--- config.mk ---
export PLATFORM = ihp-sg13g2
export DESIGN_NAME = muldiv_sequencer
export DESIGN_NICKNAME = d
export VERILOG_FILES = /design/src/rtl/muldiv_sequencer.sv
export SDC_FILE = /design/constraint.sdc
export NUM_CORES = 1
export LEC_CHECK = 0
export BUFFER_PORTS_ARGS = -buffer_cell sg13g2_buf_4
export CAP_MARGIN = 25
export CORE_MARGIN = 20
export CORE_UTILIZATION = 40
export CTS_BUF_LIST = sg13g2_buf_4
export DETAILED_ROUTE_END_ITERATION = 8
export PLACE_DENSITY = 0.67
export SYNTH_ARGS = -nofsm -noshare
export SYNTH_HDL_FRONTEND = slang
export SYNTH_SLANG_ARGS = --single-unit
--- constraint.sdc ---
create_clock -name CLK -period 5.64 [get_ports CLK]
set_input_delay 1.128 -clock CLK [delete_from_list [all_inputs] [get_ports CLK]]
set_output_delay 1.128 -clock CLK [all_outputs]
set_load 0.01 [all_outputs]
--- src/rtl/muldiv_sequencer.sv ---
// Iterative RV32M multiply/divide unit: one shared 33-bit adder, one iteration per clock.
// Optional MULDIV_EARLY_OUT_EN skips CALC for zero operands, divide-by-zero and div overflow.
module muldiv_sequencer #(
    parameter int unsigned XLEN = 32
) (
    input  logic            CLK,
    input  logic            RESET,
    input  logic            START,
    input  logic [2:0]      FUNCT3,
    input  logic [XLEN-1:0] OPERAND1,
    input  logic [XLEN-1:0] OPERAND2,
    input  logic            FLUSH,
    output logic            BUSY,
    output logic            DONE,
    output logic [XLEN-1:0] RESULT
);

    localparam int unsigned CntW = $clog2(XLEN) + 1;

    typedef enum logic [1:0] {StIdle, StPrep, StCalc, StFix} state_e;

    state_e              state_q, state_d;
    logic [2:0]          op_q;
    logic [XLEN-1:0]     op1_q, op2_q, a_q, result_q;
    logic [2*XLEN-1:0]   prod_q, prod_d;
    logic [CntW-1:0]     cnt_q;
    logic                neg_q, dz_q, ovf_q, zero_q, done_q;

    logic                is_div, is_rem, s1, s2, div_zero, div_ovf, mul_zero, early;
    logic [XLEN-1:0]     mag1, mag2, fix_val, fix_res;
    logic [XLEN:0]       add_a, add_b, add_sum;
    logic                add_cin;

    assign is_div   = op_q[2];
    assign is_rem   = op_q[2] & op_q[1];
    // rs1 signed for MULH/MULHSU/DIV/REM, rs2 signed for MULH/DIV/REM
    assign s1 = op1_q[XLEN-1] & ((~op_q[2] & (op_q[1] ^ op_q[0])) | (op_q[2] & ~op_q[0]));
    assign s2 = op2_q[XLEN-1] & ((op_q == 3'b001) | (op_q[2] & ~op_q[0]));
    assign mag1 = s1 ? (~op1_q + XLEN'(1)) : op1_q;
    assign mag2 = s2 ? (~op2_q + XLEN'(1)) : op2_q;
    assign div_zero = is_div & (op2_q == '0);
    assign div_ovf  = is_div & ~op_q[0] & (op1_q == {1'b1, {(XLEN-1){1'b0}}}) & (op2_q == '1);
    assign mul_zero = ~is_div & ((op1_q == '0) | (op2_q == '0));

`ifdef MULDIV_EARLY_OUT_EN
    assign early = div_zero | div_ovf | mul_zero;
`else
    assign early = 1'b0;
`endif

    // Shared adder: add-shift in CALC (mul), trial subtract in CALC (div), negate in FIX.
    assign add_sum = add_a + add_b + {{XLEN{1'b0}}, add_cin};

    always_comb begin
        add_a   = '0;
        add_b   = '0;
        add_cin = 1'b0;
        if (state_q == StCalc) begin
            if (!is_div) begin
                add_a = {1'b0, prod_q[2*XLEN-1:XLEN]};
                add_b = prod_q[0] ? {1'b0, a_q} : '0;
            end else begin
                add_a   = prod_q[2*XLEN-1:XLEN-1];
                add_b   = ~{1'b0, a_q};
                add_cin = 1'b1;
            end
        end else if (state_q == StFix) begin
            add_a   = {1'b0, ~fix_val};
            // High word of a 64-bit negate takes the carry out of the negated low word
            add_cin = is_div ? 1'b1 : (prod_q[XLEN-1:0] == '0);
        end
    end

    always_comb begin
        if (!is_div) begin
            prod_d = {add_sum, prod_q[XLEN-1:1]};
        end else if (add_sum[XLEN]) begin
            prod_d = {prod_q[2*XLEN-2:0], 1'b0};
        end else begin
            prod_d = {add_sum[XLEN-1:0], prod_q[XLEN-2:0], 1'b1};
        end
    end

    always_comb begin
        if (is_div) begin
            fix_val = is_rem ? prod_q[2*XLEN-1:XLEN] : prod_q[XLEN-1:0];
        end else begin
            fix_val = (op_q == 3'b000) ? prod_q[XLEN-1:0] : prod_q[2*XLEN-1:XLEN];
        end
        if (ovf_q) begin
            fix_res = is_rem ? '0 : op1_q;
        end else if (dz_q) begin
            fix_res = is_rem ? op1_q : '1;
        end else if (zero_q) begin
            fix_res = '0;
        end else if (neg_q) begin
            fix_res = add_sum[XLEN-1:0];
        end else begin
            fix_res = fix_val;
        end
    end

    always_ff @(posedge CLK or posedge RESET) begin
        if (RESET) begin
            state_q <= StIdle;
        end else begin
            state_q <= state_d;
        end
    end

    always_comb begin
        state_d = state_q;
        unique case (state_q)
            StIdle: if (START && !FLUSH) state_d = StPrep;
            StPrep: state_d = FLUSH ? StIdle : (early ? StFix : StCalc);
            StCalc: begin
                if (FLUSH) begin
                    state_d = StIdle;
                end else if (cnt_q == CntW'(1)) begin
                    state_d = StFix;
                end
            end
            StFix:  state_d = StIdle;
            default: state_d = StIdle;
        endcase
    end

    always_ff @(posedge CLK or posedge RESET) begin
        if (RESET) begin
            op_q     <= '0;
            op1_q    <= '0;
            op2_q    <= '0;
            a_q      <= '0;
            prod_q   <= '0;
            cnt_q    <= '0;
            neg_q    <= 1'b0;
            dz_q     <= 1'b0;
            ovf_q    <= 1'b0;
            zero_q   <= 1'b0;
            result_q <= '0;
            done_q   <= 1'b0;
        end else begin
            done_q <= 1'b0;
            case (state_q)
                StIdle: begin
                    if (START && !FLUSH) begin
                        op_q  <= FUNCT3;
                        op1_q <= OPERAND1;
                        op2_q <= OPERAND2;
                    end
                end
                StPrep: begin
                    a_q    <= is_div ? mag2 : mag1;
                    prod_q <= {{XLEN{1'b0}}, is_div ? mag1 : mag2};
                    neg_q  <= is_rem ? s1 : (s1 ^ s2);
                    dz_q   <= div_zero;
                    ovf_q  <= div_ovf;
                    zero_q <= mul_zero;
                    cnt_q  <= CntW'(XLEN);
                end
                StCalc: begin
                    prod_q <= prod_d;
                    cnt_q  <= cnt_q - CntW'(1);
                end
                StFix: begin
                    if (!FLUSH) begin
                        result_q <= fix_res;
                        done_q   <= 1'b1;
                    end
                end
                default: ;
            endcase
        end
    end

    always_comb begin
        BUSY   = (state_q != StIdle);
        DONE   = done_q;
        RESULT = result_q;
    end

endmodule

==> results of run 1 <==
## Yosys cell counts (all sizes together)
cell type,n
a21o,26
a21oi,154
a221oi,23
a22oi,35
and2,33
and3,8
and4,13
buf,319
dfrbpq,208
dlygate4sd2,1
inv,63
mux2,224
nand2,332
nand2b,39
nand3,72
nand3b,17
nand4,31
nor2,151
nor2b,17
nor3,47
nor4,19
o21ai,325
or2,25
or3,8
or4,10
xnor2,75
xor2,47
## final timing paths
kind,startpoint,end,slack [ns],cells past startpoint
max reg2reg,op_q[2]$_DFFE_PP0P_,prod_q[35]$_DFFE_PP0P_,1.19,22
max,op_q[2]$_DFFE_PP0P_,prod_q[35]$_DFFE_PP0P_,1.19,22
min in group asynchronous,RESET,RESULT[6]$_DFFE_PP0P_,1.15,3
max in group asynchronous,RESET,prod_q[14]$_DFFE_PP0P_,3.30,7
min,RESULT[26]$_DFFE_PP0P_,RESULT[26]$_DFFE_PP0P_,0.30,2
min reg2reg,RESULT[26]$_DFFE_PP0P_,RESULT[26]$_DFFE_PP0P_,0.30,2
## power groups by stage
stage | logic [mW] | registers (mW) | clock network (mW)
finish | 2.09 | 3.02 | 0.744
global route | 2.25 | 3.07 | 0.803
CTS | 2.06 | 3.01 | 0.736
detailed placement | 2.05 | 3.04 | 0
global placement | 2.01 | 3.03 | 0
floorplan | 1.89 | 2.74 | 0
## layout make-up
| cell class | instances | share of cell area |
|---|---|---|
| Sequential cell | 208 | 0.3085 |
| Clock buffer | 49 | 0.02153 |
| Inverter | 63 | 0.01060 |
| Multi-Input combinational cell | 1731 | 0.5561 |
| Clock inverter | 23 | 0.004615 |
| Timing Repair Buffer | 345 | 0.09867 |
## registers in the layout, indices dropped and copies added, names as in the netlist
name	flops
cnt_q	6
zero_q	1
a_q	32
dz_q	1
op2_q	32
state_q	2
ovf_q	1
op_q	3
RESULT	32
prod_q	64
op1_q	32
neg_q	1
DONE	1
## critical path, stage by stage (launching register included)
cell and delay [ns]:
dfrbpq_1 0.20, buf_1 0.18, buf_1 0.20, buf_1 0.22, buf_1 0.19, buf_1 0.19, buf_1 0.21, mux2_1 0.15
o21ai_1 0.07, nor3_2 0.15, xnor2_1 0.17, nor3_1 0.09, a221oi_1 0.21, o21ai_1 0.12, a22oi_1 0.16, nor2_1 0.11
a221oi_1 0.29, xor2_1 0.44, buf_1 0.31, buf_1 0.24, mux2_1 0.21, mux2_1 0.12, o21ai_1 0.08
## kinds of logic (layout without fill, tap and decap cells)
group | after synthesis | count (layout)
AND/OR/NAND/NOR | 822 | 822
XOR/XNOR | 122 | 122
AO/OA/AOI/OAI | 563 | 563
multiplexers | 224 | 224
flip-flops | 208 | 208
buffers and inverters | 383 | 480
## metal layers
layer	global-route usage	vias to the layer above
Metal5	0.0005792	-
Metal1	-	8194
Metal2	0.2248	8005
Metal3	0.1575	794
Metal4	0.01188	34
## metrics by stage
| stage | instances | setup WS [ns] | area [sq um] |
|---|---|---|---|
| 3_3_place_gp | 2347 | 1.587 | 32160 |
| 6_report | 2419 | 1.185 | 33030 |
| 4_1_cts | 2419 | 1.366 | 33030 |
| 5_1_grt | 2419 | 0.9620 | 33030 |
| 3_5_place_dp | 2347 | 1.385 | 32160 |
| 2_1_floorplan | 2322 | 0.7801 | 32450 |
==> impl_metrics.csv, run 1 <==
group,metric,value,unit
critical_path,cp_data_arrival_time,4.73,ns
critical_path,crit_path_end_kind,"flop",
floorplan,num_tap_cells,0,
timing,post-route-min-period,4.455,ns
floorplan,start_util,0.4076,
global_routing,grt_pass1_vias,16200,
pwr,clockPowerShare,0.127,
drt,vias_per_cell,7.039,
floorplan,fp-row-count,74,
timing,tightest_slew,0.5423,ns
synthesis,yosysTopAreaCell,"dfrbpq_1",
synthesis,synth_top_area_frac,0.3140,
pwr,p_leak,3053,nW
synthesis,syn_inst,2322,
drt,wl_per_cell,33.42,um
timing,holdWs,0.2989,ns
clock_tree,cts_sinks,208,
critical_path,crit_path_max_fanout,8,
clock_tree,cts-root-buf,"buf_4",
pwr,intPower,3.834,mW
clock_tree,cts_resized,0,
drt,vias,17030,
pwr,p_comb_frac,0.357,
finish,final_util,0.4148,
pwr,p_seq_frac,0.516,
clock_tree,htreeDepth,3,
synthesis,synth_area,32450,sq um
timing,final_max_slew_viol_count,0,
timing,rsz0062_at_grt,"no",
place,gp_congestion,0.5630,
critical_path,worst_setup_path_start_kind,"flop",
timing,relSlewSlack,0.7837,
critical_path,worst-setup-path-type,"reg2reg",
timing,drv_fanout,0,
timing,tns,0,ns
pwr,ir_drop,6454,uV
finish,area_growth_syn_to_layout,1.767,%
synthesis,synth_nets,2393,
floorplan,die_y,324.8,um
synthesis,synth_compound_area_frac,0.1668,
finish,diodes,0,
clock_tree,clk_path_buf_depth,3,
drt,highest_layer,"Metal5",
critical_path,worstPathRequired,5.92,ns
synthesis,synth_xor_area_frac,0.05457,
pwr,p_per_area,177.1,nW/um^2
finish,drive_gt1_frac,0.08599,
job,max_cap_viol_count,0,
finish,final_common_cell,"nand2_1",
clock_tree,numCtsBuffers,44,
synthesis,synth_seq_area_share,0.3140,
clock_tree,clkLatencyLatePin,0.40,ns
global_routing,grt_max_degree,9,
floorplan,core_area,79620,sq um
pwr,swShare,0.3441,
finish,final_nets,2464,
drt,wl,80.85,mm
drt,wl_metal4,6.778,mm
hold_path,hp-class,"reg2reg",
synthesis,yosys-top-cells-area,"dfrbpq_1 (31%), mux2_1 (12%), o21ai_1 (9.1%), nand2_1 (7.4%), buf_1 (4.9%)",
global_routing,antenna_found_initial,0,
floorplan,die_x,324.8,um
timing,skew,0.02625,ns
synthesis,synth-simple-area-share,0.2192,
timing,min_period_over_period,0.7899,
timing,final-setup-viol-count,0,
clock_tree,cts_tree,"done",
floorplan,ioPinCount,105,
global_routing,grt_pass1_wl,119.6,mm
timing,hold_violations,0,
synthesis,synth_seq_cells,208,
drt,drcViolationCount,0,
timing,max_freq,224.5,MHz
global_routing,grt_overflow,0,
synthesis,avgSynthCellArea,13.98,sq um
drt,wl_metal2,36.87,mm
pwr,p_sw,2.013,mW
drt,drt_iter0_drc,1346,
finish,regArea,10190,sq um
drt,metal3_length,36.87,mm
finish,mostFrequentLayoutCells,"nand2_1 (329), o21ai_1 (325), buf_1 (241), mux2_1 (222), dfrbpq_1 (208)",
drt,drt-pass1-iter-count,5,
place,port_buffers,104,
finish,fillCellCount,5037,
pwr,finalPower,5.850,mW
clock_tree,path_clk_slew,0.05,ns
synthesis,muxShareOfSynthArea,0.1253,
clock_tree,ctsHoldBuffers,0,
global_routing,grt_usage,0.09679,
synthesis,synth_comb_area_leader,"simple AND/OR/NAND/NOR gates",
floorplan,dieArea,105500,sq um
clock_tree,cts_setup_buffers,0,
synthesis,yosysUniqueCellTypes,45,
outcome,status,"finished, final reports clean",
place,dpl.hpwl,66.53,mm
drt,antenna_left,0,
synthesis,yosysWarnings,1,
finish,multi_input_area,18370,sq um
Power figures use the tool's default switching activity.
==> inputs of run 2 (changes only) <==
ABC_AREA = 1   (was unset)
PLACE_DENSITY = 0.68   (was 0.67)
clock period = 4.2 ns   (was 5.64 ns; I/O delays follow)
==> run 2 against run 1 <==
Critical path depth grew 13. Sequential share of layout area increased by 2.6 points. Count of clock-buffer cells in the layout is the same. Combinational power increased to 2.5 times the previous value. Highest routed layer unchanged.
==> impl_metrics.csv, run 2 <==
group,metric,value,unit
critical_path,crit_path_max_fanout,8,
critical_path,worst_setup_path_start_kind,"flop",
hold_path,hold_end,"cnt_q[5]$_DFFE_PP0P_",
critical_path,crit_path_start,"op_q[2]$_DFFE_PP0P_",
finish,regArea,10190,sq um
synthesis,ys.flop_type,"dfrbpq_1",
timing,holdWs,0.3014,ns
finish,drive_gt1_frac,0.1021,
finish,multi_input_area,15080,sq um
global_routing,antenna_found_initial,0,
place,dpl.hpwl,58.65,mm
pwr,p_leak,2535,nW
synthesis,syn_inst,2278,
finish,area_growth_syn_to_layout,8.566,%
floorplan,start_util,0.4068,
timing,skew,0.02860,ns
timing,rsz0062_at_grt,"no",
hold_path,hp-class,"reg2reg",
synthesis,synth_top_area_frac,0.3631,
critical_path,reg2reg_slack,0.40,ns
floorplan,core_area,68980,sq um
clock_tree,cts_tree,"done",
drt,wl,70.72,mm
clock_tree,htreeDepth,3,
finish,fillCellCount,4349,
drt,wl_metal4,3.822,mm
critical_path,cp_data_arrival_time,4.07,ns
floorplan,die_y,304.9,um
finish,largest_register_ffs,64,
timing,max_freq,263.3,MHz
critical_path,crit_family,"simple AND/OR/NAND/NOR gates",
clock_tree,path_clk_slew,0.05,ns
synthesis,synth_area,28070,sq um
pwr,ir_drop,8869,uV
finish,mostFrequentLayoutCells,"nand2_1 (420), o21ai_1 (257), nor2_1 (256), a21oi_1 (234), buf_1 (219)",
finish,diodes,0,
finish,largest_register,"prod_q",
pwr,finalPower,10.76,mW
critical_path,rr_endpoint,"prod_q[47]$_DFFE_PP0P_",
synthesis,synth_nets,2349,
floorplan,fp-row-count,69,
drt,drcViolationCount,0,
timing,drv_fanout,0,
floorplan,num_tap_cells,0,
synthesis,synthTopCellsByCount,"nand2_1 (420), o21ai_1 (257), nor2_1 (256), a21oi_1 (234), dfrbpq_1 (208)",
drt,metal3_length,32.17,mm
synthesis,yosysWarnings,1,
clock_tree,numCtsBuffers,46,
global_routing,grt_max_degree,9,
timing,min_period_over_period,0.9044,
clock_tree,cts-root-buf,"buf_4",
critical_path,reg2reg_from,"op_q[2]$_DFFE_PP0P_",
clock_tree,cts_sinks,208,
timing,relSlewSlack,0.7484,
clock_tree,cts_setup_buffers,0,
finish,final_nets,2548,
timing,final_max_slew_viol_count,0,
floorplan,ioPinCount,105,
synthesis,yosysTopAreaCell,"dfrbpq_1",
job,max_cap_viol_count,0,
critical_path,cp_common_cell,"nand2_2",
critical_path,crit_path_end_kind,"flop",
timing,final-setup-viol-count,0,
global_routing,grt_pass1_vias,15540,
timing,setup_slack,0.4016,ns
hold_path,holdPathStages,1,
place,port_buffers,104,
global_routing,grt_usage,0.09817,
timing,tightest_slew,0.6309,ns
hold_path,min_from,"cnt_q[5]$_DFFE_PP0P_",
drt,vias,15980,
drt,wl_metal2,34.66,mm
critical_path,worst-setup-path-type,"reg2reg",
synthesis,synth_seq_cells,208,
drt,wl_per_cell,28.31,um
clock_tree,clkLatencyLatePin,0.41,ns
critical_path,critPathSlowestCell,"nand2_1",
pwr,p_per_area,353.0,nW/um^2
floorplan,dieArea,92950,sq um
outcome,status,"finished, final reports clean",
timing,tns,0,ns
drt,antenna_left,0,
synthesis,synth_seq_area_share,0.3631,
timing,post-route-min-period,3.798,ns
place,dp_slack,0.3673,ns
global_routing,grt_overflow,0,
clock_tree,cts_resized,0,
critical_path,worstPathRequired,4.47,ns
critical_path,reg2reg_depth,35,
floorplan,die_x,304.9,um
drt,vias_per_cell,6.398,
synthesis,yosysUniqueCellTypes,36,
clock_tree,clk_path_buf_depth,3,
synthesis,yosys-top-cells-area,"dfrbpq_1 (36%), nand2_1 (11%), o21ai_1 (8.3%), a21oi_1 (7.6%), nor2_1 (6.6%)",
drt,drt_iter0_drc,1071,
critical_path,critPathBufInv,6,
finish,final_common_cell,"nand2_1",
critical_path,cpPeakStageDelay,0.30,ns
clock_tree,ctsHoldBuffers,0,
place,gp_congestion,0.5309,
synthesis,avgSynthCellArea,12.32,sq um
drt,drt-pass1-iter-count,5,
timing,hold_violations,0,
synthesis,synth_most_common_cell,"nand2_1",
global_routing,grt_pass1_wl,107.8,mm
## run 2: cell count changes after synthesis, moves of 33 or more
cell / previous run / this run
mux2_1: 222 / 13
inv_1: 61 / 190
nand3_1: 72 / 105
buf_1: 217 / 141
nand2_1: 329 / 420
nand2_2: 3 / 47
o21ai_1: 325 / 257
nor2_1: 136 / 256
a21oi_1: 150 / 234
## run 2: worst reg2reg max path: cells and delay by family (launching register included)
family	cells	stage delay [ns]
flip-flops	1	0.27
buffers and inverters	6	0.89
AND/OR/NAND/NOR	25	2.11
AO/OA/AOI/OAI	4	0.38
## run 2: how the worst max path moves through the flow
stage	cells after the start	endpoint	slack (ns)
detailed placement	35	prod_q[56]$_DFFE_PP0P_	0.37
CTS	35	prod_q[56]$_DFFE_PP0P_	0.36
finish	35	prod_q[47]$_DFFE_PP0P_	0.40
global route	35	prod_q[47]$_DFFE_PP0P_	0.04
floorplan	45	prod_q[41]$_DFFE_PP0P_	1.24
global placement	37	prod_q[35]$_DFFE_PP0P_	0.52
## run 2: layout make-up
cell class,instances,area share
Clock buffer,49,0.02334
Clock inverter,20,0.004049
Inverter,203,0.03877
Multi-Input combinational cell,1688,0.4951
Sequential cell,208,0.3344
Timing Repair Buffer,330,0.1043
## run 2: where the power goes
| part | internal (mW) | total, mW | switching, mW |
|---|---|---|---|
| clock | 0.446 | 0.976 | 0.528 |
| combinational | 1.83 | 5.27 | 3.43 |
| sequential | 3.95 | 4.51 | 0.563 |
## run 2: metal layers
metal   track usage  share of wire
Metal5            0        0.00090
Metal2       0.2382           0.49
Metal4     0.002841          0.054
Metal3       0.1598           0.45
## run 2: cells by family (layout without fill, tap and decap cells)
logic type             count (synthesis)  in the layout  share of synthesized area
AO/OA/AOI/OAI                        568            568                     0.1901
XOR/XNOR                              92             92                    0.04759
buffers and inverters                382            602                    0.09944
flip-flops                           208            208                     0.3631
multiplexers                          13             13                   0.008405
AND/OR/NAND/NOR                     1015           1015                     0.2913
## run 2: metrics by stage
| stage | utilization | cells | instance area (sq um) |
|---|---|---|---|
| 3_5_place_dp | 0.4292 | 2426 | 29610 |
| 5_1_grt | 0.4417 | 2498 | 30470 |
| 3_3_place_gp | 0.4292 | 2426 | 29610 |
| 2_1_floorplan | - | 2278 | 28070 |
| 6_report | 0.4417 | 2498 | 30470 |
| 4_1_cts | 0.4413 | 2495 | 30440 |
==> inputs of run 3 (changes only) <==
--- a/config.mk
+++ b/config.mk
@@ -10,8 +10,9 @@
 export CAP_MARGIN = 25
 export CORE_MARGIN = 20
-export CORE_UTILIZATION = 40
+export CORE_UTILIZATION = 45
 export CTS_BUF_LIST = sg13g2_buf_4
 export DETAILED_ROUTE_END_ITERATION = 8
-export PLACE_DENSITY = 0.68
+export PLACE_DENSITY = 0.74
+export SKIP_LAST_GASP = 1
 export SYNTH_ARGS = -nofsm -noshare
 export SYNTH_HDL_FRONTEND = slang
==> constraint.sdc (replaced) <==
create_clock -name CLK -period 4.2 [get_ports CLK]
set_input_delay 0.84 -clock CLK [delete_from_list [all_inputs] [get_ports CLK]]
set_output_delay 0.84 -clock CLK [all_outputs]
set_load 0.02 [all_outputs]
==> run 3 against run 2 <==
Via count decreased by 0.11%. Critical path depth increased by 5. Clock power decreased by 0.5%. Sequential power about the same. Largest power group unchanged. Non-clock buffer count decreased by 5. Largest cell class unchanged. Cell count decreased by 0.28%. Power decreased by 0.15%. Cell area decreased by 0.22%. Count of clock-buffer cells in the layout unchanged.
==> impl_metrics.csv, run 3 (same netlist as run 2, synthesis figures left out) <==
group,metric,value,unit
clock_tree,clk_path_buf_depth,3,
critical_path,rr_endpoint,"prod_q[63]$_DFFE_PP0P_",
timing,tightest_slew,0.5411,ns
floorplan,dieArea,83950,sq um
global_routing,metal2_usage,0.2456,
timing,max_freq,257.8,MHz
pwr,p_leak,2066,nW
finish,final_common_cell,"nand2_1",
timing,holdWs,0.3059,ns
critical_path,worst_setup_path_start_kind,"flop",
global_routing,grt_overflow,0,
clock_tree,cts-root-buf,"buf_4",
global_routing,use_metal4,0.01059,
floorplan,core_area,61210,sq um
timing,final-setup-viol-count,0,
global_routing,grt_pass1_wl,104.4,mm
clock_tree,cts_sinks,208,
drt,antenna_left,0,
global_routing,grt_usage,0.1043,
finish,diodes,0,
timing,skew,0.02297,ns
finish,largest_register,"prod_q",
drt,drcViolationCount,0,
global_routing,antenna_found_initial,0,
outcome,status,"finished, final reports clean",
global_routing,grt_max_degree,9,
place,gp_congestion,0.5265,
pwr,p_per_area,353.3,nW/um^2
critical_path,crit_path_start,"op_q[2]$_DFFE_PP0P_",
critical_path,critPathSlowestCell,"dfrbpq_1",
critical_path,cpPeakStageDelay,0.31,ns
global_routing,grt_pass1_vias,15320,
floorplan,num_tap_cells,0,
finish,mostFrequentLayoutCells,"nand2_1 (420), o21ai_1 (257), nor2_1 (256), a21oi_1 (234), buf_1 (219)",
place,port_buffers,104,
timing,rsz0062_at_grt,"no",
finish,final_nets,2542,
drt,wl,68.28,mm
floorplan,ioPinCount,105,
finish,area_growth_syn_to_layout,8.327,%
job,max_cap_viol_count,0,
drt,vias_per_cell,6.409,
critical_path,reg2reg_slack,0.32,ns
clock_tree,numCtsBuffers,45,
drt,wl_metal2,31.72,mm
critical_path,reg2reg_from,"op_q[2]$_DFFE_PP0P_",
critical_path,crit_family,"simple AND/OR/NAND/NOR gates",
pwr,ir_drop,11840,uV
hold_path,hp-class,"reg2reg",
drt,wl_per_cell,27.41,um
critical_path,cp.depth,40,
timing,min_period_over_period,0.9234,
critical_path,crit_path_end_kind,"flop",
timing,hold_violations,0,
clock_tree,path_clk_slew,0.05,ns
floorplan,start_util,0.4585,
critical_path,cp_data_arrival_time,4.12,ns
drt,metal3_length,31.18,mm
clock_tree,htreeDepth,3,
finish,largest_register_ffs,64,
critical_path,crit_path_max_fanout,8,
timing,drv_fanout,0,
clock_tree,clkLatencyLatePin,0.39,ns
floorplan,die_y,289.7,um
drt,vias,15970,
critical_path,endpoint,"prod_q[63]$_DFFE_PP0P_",
global_routing,grt_use_metal3,0.1696,
drt,wl_metal4,5.372,mm
critical_path,critPathBufInv,3,
pwr,finalPower,10.74,mW
timing,post-route-min-period,3.878,ns
global_routing,grt.busiest_layer,"Metal2",
timing,relSlewSlack,0.7842,
drt,drt-pass1-iter-count,5,
critical_path,reg2reg_depth,40,
finish,drive_gt1_frac,0.09996,
floorplan,fp-row-count,65,
critical_path,cp_common_cell,"nand2_2",
floorplan,die_x,289.7,um
place,dpl.hpwl,56.44,mm
critical_path,worst-setup-path-type,"reg2reg",
critical_path,worstPathRequired,4.44,ns
timing,final_max_slew_viol_count,0,
timing,tns,0,ns
clock_tree,cts_tree,"done",
drt,drt_iter0_drc,1099,
-- run 3: changes by cell type in the layout (fill, tap and decap cells not counted), sizes merged --
| cell | delta |
|---|---|
| inv | -2 |
| buf | -5 |
-- run 3: how the worst min path moves through the flow --
stage | from | endpoint | slack [ns] | cells past startpoint
after detailed placement | zero_q$_DFFE_PP0P_ | zero_q$_DFFE_PP0P_ | 0.28 | 2
after CTS | zero_q$_DFFE_PP0P_ | zero_q$_DFFE_PP0P_ | 0.30 | 2
after global routing | cnt_q[5]$_DFFE_PP0P_ | cnt_q[5]$_DFFE_PP0P_ | 0.32 | 1
after floorplan | cnt_q[5]$_DFFE_PP0P_ | cnt_q[5]$_DFFE_PP0P_ | 0.26 | 1
after global placement | cnt_q[5]$_DFFE_PP0P_ | cnt_q[5]$_DFFE_PP0P_ | 0.28 | 1
final | RESULT[21]$_DFFE_PP0P_ | RESULT[21]$_DFFE_PP0P_ | 0.31 | 2
-- run 3: cell type report --
cell class	instances	area, sq um
clock buffers	49	711.2
clock inverters	18	117.9
fillers	3677	30810
inverters	203	1181
multi-input cells	1688	15080
flip-flops and latches	208	10190
repair buffers	325	3117
-- run 3: tightest hold or removal path, cell delays in order, from the launching register on --
cell and delay [ns]:
dfrbpq_1 0.19, inv_1 0.04, o21ai_1 0.05
-- run 3: through the flow --
stage               instances  worst slack, ns    util  instance area (sq um)
global route             2491          0.02617  0.4967                  30400
detailed placement       2424           0.4067  0.4831                  29570
floorplan                2278            1.244       -                  28070
global placement         2424           0.5814  0.4831                  29570
CTS                      2491           0.3807  0.4967                  30400
finish                   2491           0.3217  0.4967                  30400
-- run 3: power breakdown --
| part | switching, mW | total (mW) | internal (mW) |
|---|---|---|---|
| Clock | 0.523 | 0.971 | 0.447 |
| Sequential | 0.588 | 4.54 | 3.95 |
| Combinational | 3.41 | 5.23 | 1.82 |
| Total | 4.52 | 10.7 | 6.21 |
-- run 3: metal layers --
layer   vias up  part of all wire
Metal3      716              0.46
Metal2     7284              0.46
Metal4        4             0.079
Metal5        -           0.00023
Metal1     7962                 -
-- run 3: repair_timing --
item / 4_1_cts / 5_1_grt
setup buffers: 0 / 0
endpoints found under the setup margin: 0 / 1
gates resized for setup: 0 / 1
hold buffers: 0 / 0
